--- src/rtl/hazard_unit_p.sv ---
// Load-use stall / branch flush controller for the 5-stage MIPS pipeline.
// Optional stall-cycle performance counter built only when HAZ_PERF_EN is defined.
module hazard_unit_p #(
    parameter int LOAD_LAT = 1,
    parameter int BR_FLUSH = 1,
    parameter int CNT_W    = 4
) (
    input  logic        clk,
    input  logic        rst,
    input  logic [31:0] id_ins,
    input  logic [31:0] ex_ins,
    input  logic        ex_valid,
    input  logic        br_taken,
    output logic        stall,
    output logic        bubble,
    output logic        flush,
    output logic [31:0] nop_ins,
    output logic [15:0] perf_stalls
);

    typedef enum logic [1:0] {IDLE, LSTALL, FLUSH} state_t;

    state_t            state_p0, state_nxt;
    logic [CNT_W-1:0]  cnt_p0, cnt_nxt;

    logic [5:0] id_op, ex_op;
    logic [4:0] id_rs, id_rt, ex_rt;
    logic       hit;
    logic       unused_bits;

    // R-type, sw, beq and bne read rt as well as rs
    function automatic logic rt_is_src(input logic [5:0] op);
        return (op == 6'b000000) || (op == 6'b101011) ||
               (op == 6'b000100) || (op == 6'b000101);
    endfunction

    assign id_op = id_ins[31:26];
    assign id_rs = id_ins[25:21];
    assign id_rt = id_ins[20:16];
    assign ex_op = ex_ins[31:26];
    assign ex_rt = ex_ins[20:16];

    assign unused_bits = &{1'b0, id_ins[15:0], ex_ins[25:21], ex_ins[15:0]};

    // ex_rt != 0 keeps $0 from ever matching
    assign hit = ex_valid && (ex_op == 6'b100011) && (ex_rt != 5'd0) &&
                 ((id_rs == ex_rt) || (rt_is_src(id_op) && (id_rt == ex_rt)));

    assign nop_ins = 32'h0000_0000;

    always_ff @(posedge clk or posedge rst) begin
        if (rst) begin
            state_p0 <= IDLE;
            cnt_p0   <= '0;
        end else begin
            state_p0 <= state_nxt;
            cnt_p0   <= cnt_nxt;
        end
    end

    always_comb begin
        stall     = 1'b0;
        bubble    = 1'b0;
        flush     = 1'b0;
        state_nxt = state_p0;
        cnt_nxt   = cnt_p0;
        // A taken branch overrides any stall in progress and restarts the flush window
        if (br_taken) begin
            flush = 1'b1;
            if (BR_FLUSH > 1) begin
                state_nxt = FLUSH;
                cnt_nxt   = CNT_W'(BR_FLUSH - 1);
            end else begin
                state_nxt = IDLE;
                cnt_nxt   = '0;
            end
        end else begin
            case (state_p0)
                IDLE: begin
                    if (hit) begin
                        stall  = 1'b1;
                        bubble = 1'b1;
                        if (LOAD_LAT > 1) begin
                            state_nxt = LSTALL;
                            cnt_nxt   = CNT_W'(LOAD_LAT - 1);
                        end
                    end
                end
                LSTALL: begin
                    stall  = 1'b1;
                    bubble = 1'b1;
                    if (cnt_p0 <= CNT_W'(1)) begin
                        state_nxt = IDLE;
                        cnt_nxt   = '0;
                    end else begin
                        cnt_nxt = cnt_p0 - CNT_W'(1);
                    end
                end
                FLUSH: begin
                    flush = 1'b1;
                    if (cnt_p0 <= CNT_W'(1)) begin
                        state_nxt = IDLE;
                        cnt_nxt   = '0;
                    end else begin
                        cnt_nxt = cnt_p0 - CNT_W'(1);
                    end
                end
                default: begin
                    state_nxt = IDLE;
                    cnt_nxt   = '0;
                end
            endcase
        end
        if (rst) begin
            stall  = 1'b0;
            bubble = 1'b0;
            flush  = 1'b0;
        end
    end

`ifdef HAZ_PERF_EN
    logic [15:0] perf_p0;

    always_ff @(posedge clk or posedge rst) begin
        if (rst)
            perf_p0 <= '0;
        else if (stall && (perf_p0 != 16'hFFFF))
            perf_p0 <= perf_p0 + 16'd1;
    end

    assign perf_stalls = perf_p0;
`else
    assign perf_stalls = 16'h0000;
`endif

endmodule
--- config.mk ---
export PLATFORM = ihp-sg13g2
export DESIGN_NAME = hazard_unit_p
export DESIGN_NICKNAME = d
export VERILOG_FILES = /design/src/rtl/hazard_unit_p.sv
export SDC_FILE = /design/constraint.sdc
export NUM_CORES = 1
export LEC_CHECK = 0
export ABC_AREA = 1
export BUFFER_PORTS_ARGS = -buffer_cell sg13g2_buf_2
export CAP_MARGIN = 20
export CORE_AREA = 18 18 81 84
export DETAILED_ROUTE_END_ITERATION = 10
export DIE_AREA = 0 0 99 102
export GPL_TIMING_DRIVEN = 0
export PLACE_DENSITY = 0.67
export SETUP_SLACK_MARGIN = 0.1
export SYNTH_ARGS = -nofsm -noshare
export SYNTH_HDL_FRONTEND = slang
export SYNTH_SLANG_ARGS = --single-unit
--- constraint.sdc ---
create_clock -name clk -period 0.8 [get_ports clk]
set_clock_uncertainty 0.05 [all_clocks]
set_input_delay 0.04 -clock clk [delete_from_list [all_inputs] [get_ports clk]]
set_output_delay 0.04 -clock clk [all_outputs]
set_load 0.1 [all_outputs]
# Word-level counts from Yosys, hierarchy flattened
# Cells that the tools add are included.
[word_totals]
inputBits = 68
ff_bits = 6
word_cells = 40
[classes]
n_addsub = 1
n_mux = 13
magnitude_cmp = 1
n_reduce_logical = 13
n_eq_ne = 10
[op_table]
columns = ["operator", "n"]
rows = [
  ["$eq 6x3->1 const B", 2],
  ["$eq 6x6->1 const B", 2],
  ["$eq 5x5->1", 2],
  ["$mux 4", 2],
  ["$pmux 4 s2", 1],
  ["$logic_not 6->1", 1],
  ["$mux 1", 6],
  ["$reduce_bool 5->1", 1],
  ["$le 4x1->1 const B", 1],
  ["$logic_and 1x1->1", 4],
  ["$logic_or 1x1->1", 4],
  ["$mux 2", 2],
  ["$pmux 2 s2", 1],
  ["$sub 4x1->4 const B", 1],
  ["$ne 3x1->1 const B", 1],
  ["$eq 2x1->1 const B", 1],
  ["$eq 2x2->1 const B", 1],
  ["$logic_not 2->1", 1],
  ["$ne 2x2->1 const B", 1],
  ["$pmux 1 s2", 1],
  ["$reduce_and 2->1", 1],
  ["$reduce_or 2->1", 1],
]

# Longest topological paths before layout
# Gate-level depths: netlist of the first run.
[depth]
word_depth = 11
depth_mapped = 9
ltp_nobuf = 8

# Least setup slack after synthesis of the first run
# Ideal clock, no wire load.
[synth_path]
kind = "input -> output"
start = "input ex_ins[29]"
end = "output stall"
arrival_ns = 1.114
setup_slack_ns = -0.404
path_stages = 5
path_cell_list = "nand2b_1 -> nor4_1 -> nand3_1 -> a21oi_2 -> buf_1"
[synth_between]
elab_chain_cells = 8
[synth_rtl]
columns = ["item", "line_no", "source"]
rows = [
  ["start, declared", "11", "input logic [31:0] ex_ins,"],
  ["$eq 6x6->1", "46", "assign hit = ex_valid && (ex_op == 6'b100011) && (ex_rt != 5'd0) &&"],
  ["$logic_and 1x1->1 (3 in series)", "46", ""],
  ["$mux 1", "-", ""],
  ["$pmux 1 s2", "-", ""],
  ["$mux 1 (2 in series)", "-", ""],
  ["end, declared", "14", "output logic stall,"],
]
# No other way between the ends.

# Worst setup path after layout of the first run
[layout_path]
start = "input ex_ins[29]"
end = "output stall"
[layout_between]
elab_chain_cells = 8
[layout_rtl]
columns = ["item", "line_no", "source"]
rows = [
  ["$eq 6x6->1", "46", ""],
  ["$logic_and 1x1->1 (3 in series)", "46", ""],
  ["$mux 1", "80", "if (hit) begin"],
  ["$pmux 1 s2", "78", "case (state_p0)"],
  ["$mux 1", "68", "if (br_taken) begin"],
  ["$mux 1", "114", "if (rst) begin"],
]
# No other way between the ends.

==> results of run 1 <==
## cell families (layout without fill, tap and decap cells)
group,count (synthesis),in the layout
AO/OA/AOI/OAI,3,3
XOR/XNOR,7,7
buffers and inverters,54,87
other,1,48
AND/OR/NAND/NOR,29,29
## timing repair
action | CTS | global route
resized for setup | 9 | 8
pin swaps | 3 | 5
endpoints found under the setup margin | 2 | 2
gates cloned | 0 | 0
## worst min-delay path, stage by stage
cell and delay (ps):
sg13g2_buf_2 60, sg13g2_nor2b_2 30, sg13g2_buf_2 180
## power by group through the flow
stage,clock network [mW],registers (mW),logic (mW)
after CTS,0,0,0.616
after detailed placement,0,0,0.603
after global routing,0,0,0.679
after global placement,0,0,0.602
after floorplan,0,0,0.538
## worst min-delay path by stage
stage               slack, ps     to  from  cells after the start
finish                    300  flush   rst                      3
global route              320  flush   rst                      3
CTS                       300  flush   rst                      3
detailed placement        300  flush   rst                      3
global placement          300  flush   rst                      3
floorplan                 160  flush   rst                      1
## cells in the final DEF, fill, tap and decap left out, types with 4 or more instances in the layout
cell,synthesis,final
sg13g2_buf_2,0,26
sg13g2_tielo,1,48
sg13g2_nand2_2,3,5
sg13g2_xnor2_1,6,6
sg13g2_nand2_1,9,7
sg13g2_nand2b_1,5,5
sg13g2_buf_8,0,4
sg13g2_buf_1,49,48
## cell type report
type                            count  area [µm²]
Fill cell                         283        2380
Multi-Input combinational cell     39         412
Inverter                            5        41.7
Timing Repair Buffer               33         457
Tie cell                           48         348
Buffer                             49         372
## metal layers
metal	vias up	track usage
Metal1	351	-
Metal3	0	0.0639
Metal2	176	0.0865
Metal5	-	0
Metal4	0	0
## metrics by stage
step	hold WS (ps)	instance area [µm²]
2_1_floorplan	156	1160
3_3_place_gp	304	1460
3_5_place_dp	304	1460
4_1_cts	304	1560
5_1_grt	319	1630
6_report	303	1630
==> flow_summary.rst, run 1 <==
.. list-table::
   :header-rows: 1

   * - Metric
     - Value
   * - RSZ-0062 raised after global routing
     - true
   * - Detail-routed via count per cell
     - between 3 and 4
   * - Detailed-route wire length
     - 2880 µm
   * - Number of failing hold endpoints at the final stage
     - 0
   * - Critical Path Stages
     - 7
   * - Max-fanout violation count
     - 0
   * - Count of buffer and inverter cells on the critical path
     - 3
   * - Fraction of final layout cells with drive strength greater than 1
     - 0.270
   * - Postcts setup bufs
     - 0
   * - Final number of setup-violating endpoints
     - 0
   * - Post-synthesis cell type count
     - 18
   * - Maximum number of pins on one net before global-route repair
     - 5
   * - # Max-Cap Violations
     - 0
   * - Combinational family with the most area after synthesis
     - buffers and inverters
   * - Endpoint kind of the worst setup timing path
     - output pin
   * - Combinational power
     - ~650 µW
   * - Relative slew margins
     - 0.914
   * - CTS Hold Buffers Added
     - 0
   * - Number of slew-limit violations in the final report
     - 0
   * - Fraction of power spent switching nets
     - 0.794
   * - Tightest Pin Transition
     - approximately 220 ps
   * - Critical path peak fanout
     - 2
   * - Top-Level Pins
     - between 100 and 150
   * - Maximum operating frequency
     - around 1300 MHz
   * - Leakage power of the design
     - between 150 and 200 nW
   * - Area leader, netlist
     - sg13g2_buf_1
   * - Clkbuf count
     - 0
   * - Mean cell area of the mapped netlist
     - 8.34 µm²
   * - Switching power total
     - between 500 and 600 µW
   * - CP max stage cell
     - sg13g2_nand3_1
   * - Routability Congestion
     - ~0.54
   * - Average wire per cell in the routed design
     - between 15 and 20 µm
   * - Number of warnings printed during yosys synthesis
     - 1
   * - Cell area power density
     - just under 400 mW/mm²
   * - Finished Core Util
     - 0.407
   * - Xor and xnor fraction of the mapped netlist area
     - 0.130
   * - Class of the tightest hold or removal check
     - primary input to output pin
   * - Placed wire-length estimate
     - ~2800 µm
   * - Count of non-filler cells in the finished layout
     - roughly 170
   * - Number of design rule violations left after detail routing
     - 0
   * - Part of the power in registers
     - 0
   * - Critical path class
     - primary input to output pin
   * - Compound-Gate Fraction of Synth Area
     - 0.0417
   * - Result of the run
     - finished, final reports clean
   * - Placed Instances
     - around 170
   * - Synthesized instance count
     - 94
   * - Antenna viol nets, final
     - 0
   * - Cells along the critical path
     - buf_2, nand2b_1, nor4_1, nand3_1, a21oi_2, buf_8, buf_16
   * - Group with the largest share of power
     - combinational logic
   * - Area occupied by registers
     - 0 µm²
   * - Fraction of the cycle the final worst path needs
     - 0.995
   * - Internal power summed over all cells
     - 133 µW
   * - Comb power frac
     - 1.000
   * - Metal4 wirelength from detailed routing
     - 0 µm
   * - Syn Std Cell Area
     - approximately 780 µm²
   * - DRT Pass-1 Iters
     - 6
   * - Number of rows created at floorplan
     - 17
   * - Number of buffer cells added on primary ports
     - 33
   * - Antenna diode instance count
     - 0
   * - Number of antenna violations at the first check in global routing
     - 0
   * - Library cell with the highest instance count after synthesis
     - sg13g2_buf_1
   * - Post-route setup slack
     - between 3 and 4 ps
   * - Initial Utilization
     - 0.195
   * - FF+latch count
     - 0
   * - Uppermost layer routed
     - Metal3
   * - Maximum vdd ir drop
     - 3240 µV
   * - Req. time, crit path
     - ~700 ps
   * - Core footprint
     - between 0.004 and 0.005 mm²
   * - Global-route wire length before repair
     - between 4000 and 5000 µm
   * - Crit path to
     - stall
   * - Commonest cells in the synthesized netlist
     - sg13g2_buf_1, sg13g2_nand2_1, sg13g2_xnor2_1, sg13g2_nand2b_1, sg13g2_inv_1
   * - Sort of element at the start of the critical path
     - primary input
   * - Main area contributors after synthesis
     - sg13g2_buf_1, sg13g2_xnor2_1, sg13g2_nand2_1, sg13g2_nand2b_1, sg13g2_nand2_2
   * - Vias in the first global route
     - ~570
   * - Total overflow reported by the global router
     - 0
   * - Share of synthesized area occupied by flip-flops and latches
     - 0
   * - Critical Path Max Stage Delay
     - around 120 ps
   * - Area delta synth->final
     - 108%
   * - Violation count after the first detailed-route iteration
     - 17
   * - Critical Path Start
     - ex_ins[29]
   * - Height of the die
     - 102 µm
   * - Cell family contributing the most delay on the critical path
     - simple AND/OR/NAND/NOR gates
   * - Minimum clock period
     - between 700 and 800 ps
   * - Post-route total power
     - approximately 650 µW
   * - Metal3 WL
     - 1350 µm
   * - Power in sequential cells
     - 0 µW
   * - Number of nets in the finished design
     - 244
   * - Pre-CTS worst setup slack
     - -120 ps
   * - Top-area cell type share of the netlist area
     - 0.454
   * - Overall die width
     - 99 µm
   * - Tap Count
     - 0
   * - Worst path arrival time
     - between 700 and 800 ps
   * - Metal2 Wirelength
     - approximately 1500 µm
   * - Setup TNS
     - 0 ps
   * - Total vias in the final route
     - 527
   * - Simple-gate portion of the synthesized area
     - 0.329
   * - Global-route usage over all layers
     - 0.0371
   * - Floorplan die area
     - 0.0101 mm²
   * - Portion of netlist area occupied by mux cells
     - 0
No activity file was read; power rests on OpenSTA's default activity.
==> run 2, diff against run 1 <==
--- a/config.mk
+++ b/config.mk
@@ -11,7 +11,6 @@
 export CORE_AREA = 18 18 81 84
 export DETAILED_ROUTE_END_ITERATION = 10
 export DIE_AREA = 0 0 99 102
-export GPL_TIMING_DRIVEN = 0
 export PLACE_DENSITY = 0.67
 export SETUP_SLACK_MARGIN = 0.1
 export SYNTH_ARGS = -nofsm -noshare
==> run 2 against run 1 <==
Compared with the run above: critical path depth did not move; first-iteration DRC count did not move; largest power group unchanged; non-clock buffer count fell by 44; fmax fell by 0.32%.
==> flow_summary.rst, run 2 (synthesized netlist as in run 1, its figures left out) <==
.. list-table::
   :header-rows: 1

   * - Metric
     - Value
   * - Result of the run
     - finished, final reports clean
   * - Number of rows created at floorplan
     - 17
   * - Global-route wire length before repair
     - around 3600 µm
   * - Cells along the critical path
     - buf_2, nand2_2, nor4_2, nand3_1, a21oi_2, buf_8, buf_16
   * - Routability Congestion
     - ~0.55
   * - Detailed-route wire length
     - 2810 µm
   * - Fraction of the cycle the final worst path needs
     - 0.999
   * - Most frequent cells in the layout
     - sg13g2_tielo, sg13g2_buf_2, sg13g2_nand2_1
   * - Critical path class
     - primary input to output pin
   * - Global-route usage over all layers
     - 0.0327
   * - Sort of element at the start of the critical path
     - primary input
   * - Average wire per cell in the routed design
     - 21.6 µm
   * - # fillers
     - 283
   * - Final number of setup-violating endpoints
     - 0
   * - CP max stage cell
     - sg13g2_nor4_2
   * - Req. time, crit path
     - approximately 700 ps
   * - Area delta synth->final
     - 69.0%
   * - Number of buffer cells added on primary ports
     - 33
   * - Cell family contributing the most delay on the critical path
     - simple AND/OR/NAND/NOR gates
   * - Count of non-filler cells in the finished layout
     - 130
   * - Most frequent standard cell in the layout excluding fill and tap cells
     - sg13g2_tielo
   * - Maximum operating frequency
     - approximately 1300 MHz
   * - Count of buffer and inverter cells on the critical path
     - 3
   * - Initial Utilization
     - 0.195
   * - FF+latch count
     - 0
   * - Maximum number of pins on one net before global-route repair
     - 5
   * - Total vias in the final route
     - 413
   * - Class of the tightest hold or removal check
     - primary input to output pin
   * - Placed Instances
     - 129
   * - Critical Path Max Stage Delay
     - around 140 ps
   * - Number of nets in the finished design
     - 200
   * - Detail-routed via count per cell
     - roughly 3.2
   * - Number of failing hold endpoints at the final stage
     - 0
   * - Placed wire-length estimate
     - 2560 µm
   * - Fraction of power spent switching nets
     - 0.843
   * - Height of the die
     - 102 µm
   * - Max-fanout violation count
     - 0
   * - Floorplan die area
     - ~0.01 mm²
   * - Worst path arrival time
     - just over 700 ps
   * - Tightest Pin Transition
     - 220 ps
   * - DRT Pass-1 Iters
     - 2
   * - Cell area power density
     - roughly 450 mW/mm²
   * - Total overflow reported by the global router
     - 0
   * - Switching power total
     - between 500 and 600 µW
   * - Pre-CTS worst setup slack
     - -34.2 ps
   * - # Max-Cap Violations
     - 0
   * - Endpoint kind of the worst setup timing path
     - output pin
   * - Minimum clock period
     - 799 ps
   * - CTS Hold Buffers Added
     - 0
   * - Leakage power of the design
     - approximately 170 nW
   * - Clkbuf count
     - 0
   * - Internal power summed over all cells
     - ~94 µW
   * - Overall die width
     - between 90 and 100 µm
   * - Comb power frac
     - 1.000
   * - Number of slew-limit violations in the final report
     - 0
   * - Area occupied by registers
     - 0 µm²
   * - Number of design rule violations left after detail routing
     - 0
   * - RSZ-0062 raised after global routing
     - true
   * - Violation count after the first detailed-route iteration
     - 17
   * - Top-Level Pins
     - roughly 120
   * - Core footprint
     - between 0.004 and 0.005 mm²
   * - Maximum vdd ir drop
     - about 2400 µV
   * - Critical path peak fanout
     - 2
   * - Number of antenna violations at the first check in global routing
     - 0
   * - Tap Count
     - 0
   * - Combinational power
     - 598 µW
   * - Relative slew margins
     - 0.912
   * - Vias in the first global route
     - between 400 and 500
   * - Post-route setup slack
     - 1.19 ps
   * - Antenna diode instance count
     - 0
   * - Fraction of final layout cells with drive strength greater than 1
     - 0.369
   * - Group with the largest share of power
     - combinational logic
   * - Power in sequential cells
     - 0 µW
   * - Antenna viol nets, final
     - 0
   * - Part of the power in registers
     - 0
==> run 2: cell count changes in the layout (fill, tap and decap cells not counted) <==
cell / previous run / this run
sg13g2_buf_1: 48 / 4
sg13g2_buf_2: 26 / 27
sg13g2_buf_4: 1 / 0
sg13g2_nand2_1: 7 / 8
sg13g2_nand2_2: 5 / 4
sg13g2_nor4_1: 2 / 0
sg13g2_nor4_2: 0 / 2
==> run 2: metrics by stage <==
stage	TNS (ps)	instance area (µm²)	hold slack (ps)	total power, mW	util
floorplan	-204	1160	156	0.538	-
global placement	-83.2	1180	304	0.560	0.295
detailed placement	-67.0	1180	308	0.562	0.295
CTS	-58.2	1260	308	0.580	0.314
global route	-119	1320	311	0.620	0.330
finish	0	1320	312	0.598	0.330
==> run 2: power by group through the flow <==
stage               Combinational, mW  Clock [mW]  Sequential [mW]
floorplan                       0.538           0                0
global placement                0.560           0                0
detailed placement              0.562           0                0
CTS                             0.580           0                0
global route                    0.620           0                0
==> run 2: final cells by class <==
type | count | area (µm²) | share of cell area
timing repair buffer | 38 | 504 | 0.381
multi-input combinational | 39 | 430 | 0.325
tie | 48 | 348 | 0.263
inverter | 5 | 41.7 | 0.0315
==> run 2: what timing repair did <==
| item | in CTS | in global routing |
|---|---|---|
| setup buffers | 0 | 1 |
| gates resized for setup | 7 | 4 |
| setup endpoints to repair | 2 | 2 |
| pin swaps | 6 | 4 |
==> run 2: routing by layer <==
layer	routed length, µm	track usage	vias to the layer above
Metal4	0	0	0
Metal2	1490	0.0771	151
Metal1	-	-	262
Metal3	1320	0.0557	0
Metal5	0	0	-
==> run 2: worst paths after layout <==
check             startpoint    end  depth (start not counted)
setup / recovery  ex_ins[26]  stall                          7
hold / removal           rst  flush                          3
==> run 2: tightest hold or removal path, stage by stage <==
cell            delay [ps]
sg13g2_buf_2            60
sg13g2_nor2b_2          30
sg13g2_buf_2           190
==> run 3, diff against run 2 <==
==> constraint.sdc (replaced) <==
create_clock -name clk -period 1.04 [get_ports clk]
set_clock_uncertainty 0.05 [all_clocks]
set_input_delay 0.052 -clock clk [delete_from_list [all_inputs] [get_ports clk]]
set_output_delay 0.052 -clock clk [all_outputs]
set_load 0.1 [all_outputs]
==> run 3 against run 2 <==
Compared with the run above: critical path depth is the same; die area unchanged; wire length fell by 8.9%; critical path type unchanged; total power down 27%; clock-buffer cell count unchanged; cell area fell by 19%; core utilization down 6.4 points.
==> flow_summary.rst, run 3 (synthesized netlist as in run 1, its figures left out) <==
.. list-table::
   :header-rows: 1

   * - Metric
     - Value
   * - Antenna viol nets, final
     - 0
   * - Global-route usage over all layers
     - 0.0307
   * - Number of design rule violations left after detail routing
     - 0
   * - Area after DPL
     - between 0.001 and 0.0015 mm²
   * - DRT Pass-1 Iters
     - 2
   * - Setup TNS
     - 0 ps
   * - Maximum number of pins on one net before global-route repair
     - 5
   * - Metal4 wirelength from detailed routing
     - 0 µm
   * - Routability Congestion
     - roughly 0.55
   * - Violation count after the first detailed-route iteration
     - 8
   * - Top-Level Pins
     - approximately 120
   * - Combinational power
     - roughly 440 µW
   * - Final number of setup-violating endpoints
     - 0
   * - Maximum vdd ir drop
     - ~1700 µV
   * - Vias in the first global route
     - about 470
   * - Gates resized, CTS repair
     - 0
   * - Worst path arrival time
     - around 740 ps
   * - Tap Count
     - 0
   * - Global-route wire length before repair
     - roughly 3400 µm
   * - Detail-routed via count per cell
     - approximately 3.3
   * - Most frequent cells in the layout
     - sg13g2_tielo, sg13g2_buf_2, sg13g2_nand2_1
   * - Number of failing hold endpoints at the final stage
     - 0
   * - Critical path class
     - primary input to output pin
   * - Fraction of the cycle the final worst path needs
     - 0.809
   * - Switching power total
     - 381 µW
   * - Leakage power of the design
     - approximately 180 nW
   * - Detailed-route wire length
     - about 2600 µm
   * - Sort of element at the start of the critical path
     - primary input
   * - Number of nets in the finished design
     - ~200
   * - Total vias in the final route
     - between 400 and 500
   * - Tightest Pin Transition
     - ~220 ps
   * - RSZ-0062 raised after global routing
     - false
   * - Class of the tightest hold or removal check
     - primary input to output pin
   * - Power in sequential cells
     - 0 µW
   * - Multi-input gate area
     - approximately 390 µm²
   * - Total overflow reported by the global router
     - 0
   * - Number of buffer cells added on primary ports
     - 33
   * - Number of slew-limit violations in the final report
     - 0
   * - Postcts setup bufs
     - 0
   * - Endpoint kind of the worst setup timing path
     - output pin
   * - FF+latch count
     - 0
   * - Area delta synth->final
     - 36.3%
   * - Comb power frac
     - 1.000
   * - Metal3 WL
     - approximately 1300 µm
   * - Fraction of power spent switching nets
     - 0.876
   * - CTS Hold Buffers Added
     - 0
   * - Relative slew margins
     - 0.913
   * - Antenna diode instance count
     - 0
   * - Final instance area
     - around 0.0011 mm²
   * - Minimum clock period
     - between 800 and 900 ps
   * - Number of antenna violations at the first check in global routing
     - 0
   * - # Max-Cap Violations
     - 0
   * - Group with the largest share of power
     - combinational logic
   * - Overall die width
     - 99 µm
   * - Internal power summed over all cells
     - 53.7 µW
   * - Req. time, crit path
     - 940 ps
   * - Max-fanout violation count
     - 0
   * - Clkbuf count
     - 0
   * - Number of rows created at floorplan
     - 17
   * - Cell area power density
     - just over 400 mW/mm²
   * - Average wire per cell in the routed design
     - slightly above 20 µm
   * - Most frequent standard cell in the layout excluding fill and tap cells
     - sg13g2_tielo
   * - Critical path peak fanout
     - 3
   * - Initial Utilization
     - 0.195
   * - Height of the die
     - 102 µm
   * - Post-route total power
     - 435 µW
   * - Core footprint
     - roughly 0.004 mm²
   * - Count of non-filler cells in the finished layout
     - 125
   * - Result of the run
     - finished, final reports clean
   * - Floorplan die area
     - roughly 0.010 mm²
   * - Maximum operating frequency
     - ~1200 MHz
   * - # fillers
     - approximately 310
   * - Placed Instances
     - ~130
   * - Metal2 Wirelength
     - approximately 1300 µm
   * - Fraction of final layout cells with drive strength greater than 1
     - 0.320
   * - Area occupied by registers
     - 0 µm²
   * - Part of the power in registers
     - 0
run 3: through the flow:
step           hold slack (ps)   util  worst slack (ps)
6_report                   329  0.267               199
5_1_grt                    344  0.267               120
4_1_cts                    331  0.267               190
3_5_place_dp               330  0.267               192
3_3_place_gp               328  0.267               193
2_1_floorplan              273      -              5.81
run 3: worst paths after layout:
path,slack [ps],to,cells after the start,startpoint
min,330,flush,3,rst
max,200,bubble,7,ex_ins[20]
run 3: area by class of cell:
class | instances | share of cell area
multi-input combinational | 39 | 0.367
inverter | 5 | 0.0272
tie | 48 | 0.326
timing repair buffer | 33 | 0.280
run 3: critical path, cell delays in order:
cell            delay, ps
sg13g2_buf_2           70
sg13g2_xnor2_1         90
sg13g2_nand3_1         80
sg13g2_nor2_1          60
sg13g2_nand2_1         70
sg13g2_a21oi_2         80
sg13g2_buf_2          230
run 3: routing by layer:
metal   GRT usage  share of wire
Metal2     0.0715           0.51
Metal3     0.0528           0.49
Metal4          0              0
Metal5          0              0
run 3: power groups by stage:
stage | logic (mW) | clock network (mW) | registers [mW]
floorplan | 0.412 | 0 | 0
global placement | 0.425 | 0 | 0
detailed placement | 0.426 | 0 | 0
CTS | 0.427 | 0 | 0
global route | 0.451 | 0 | 0
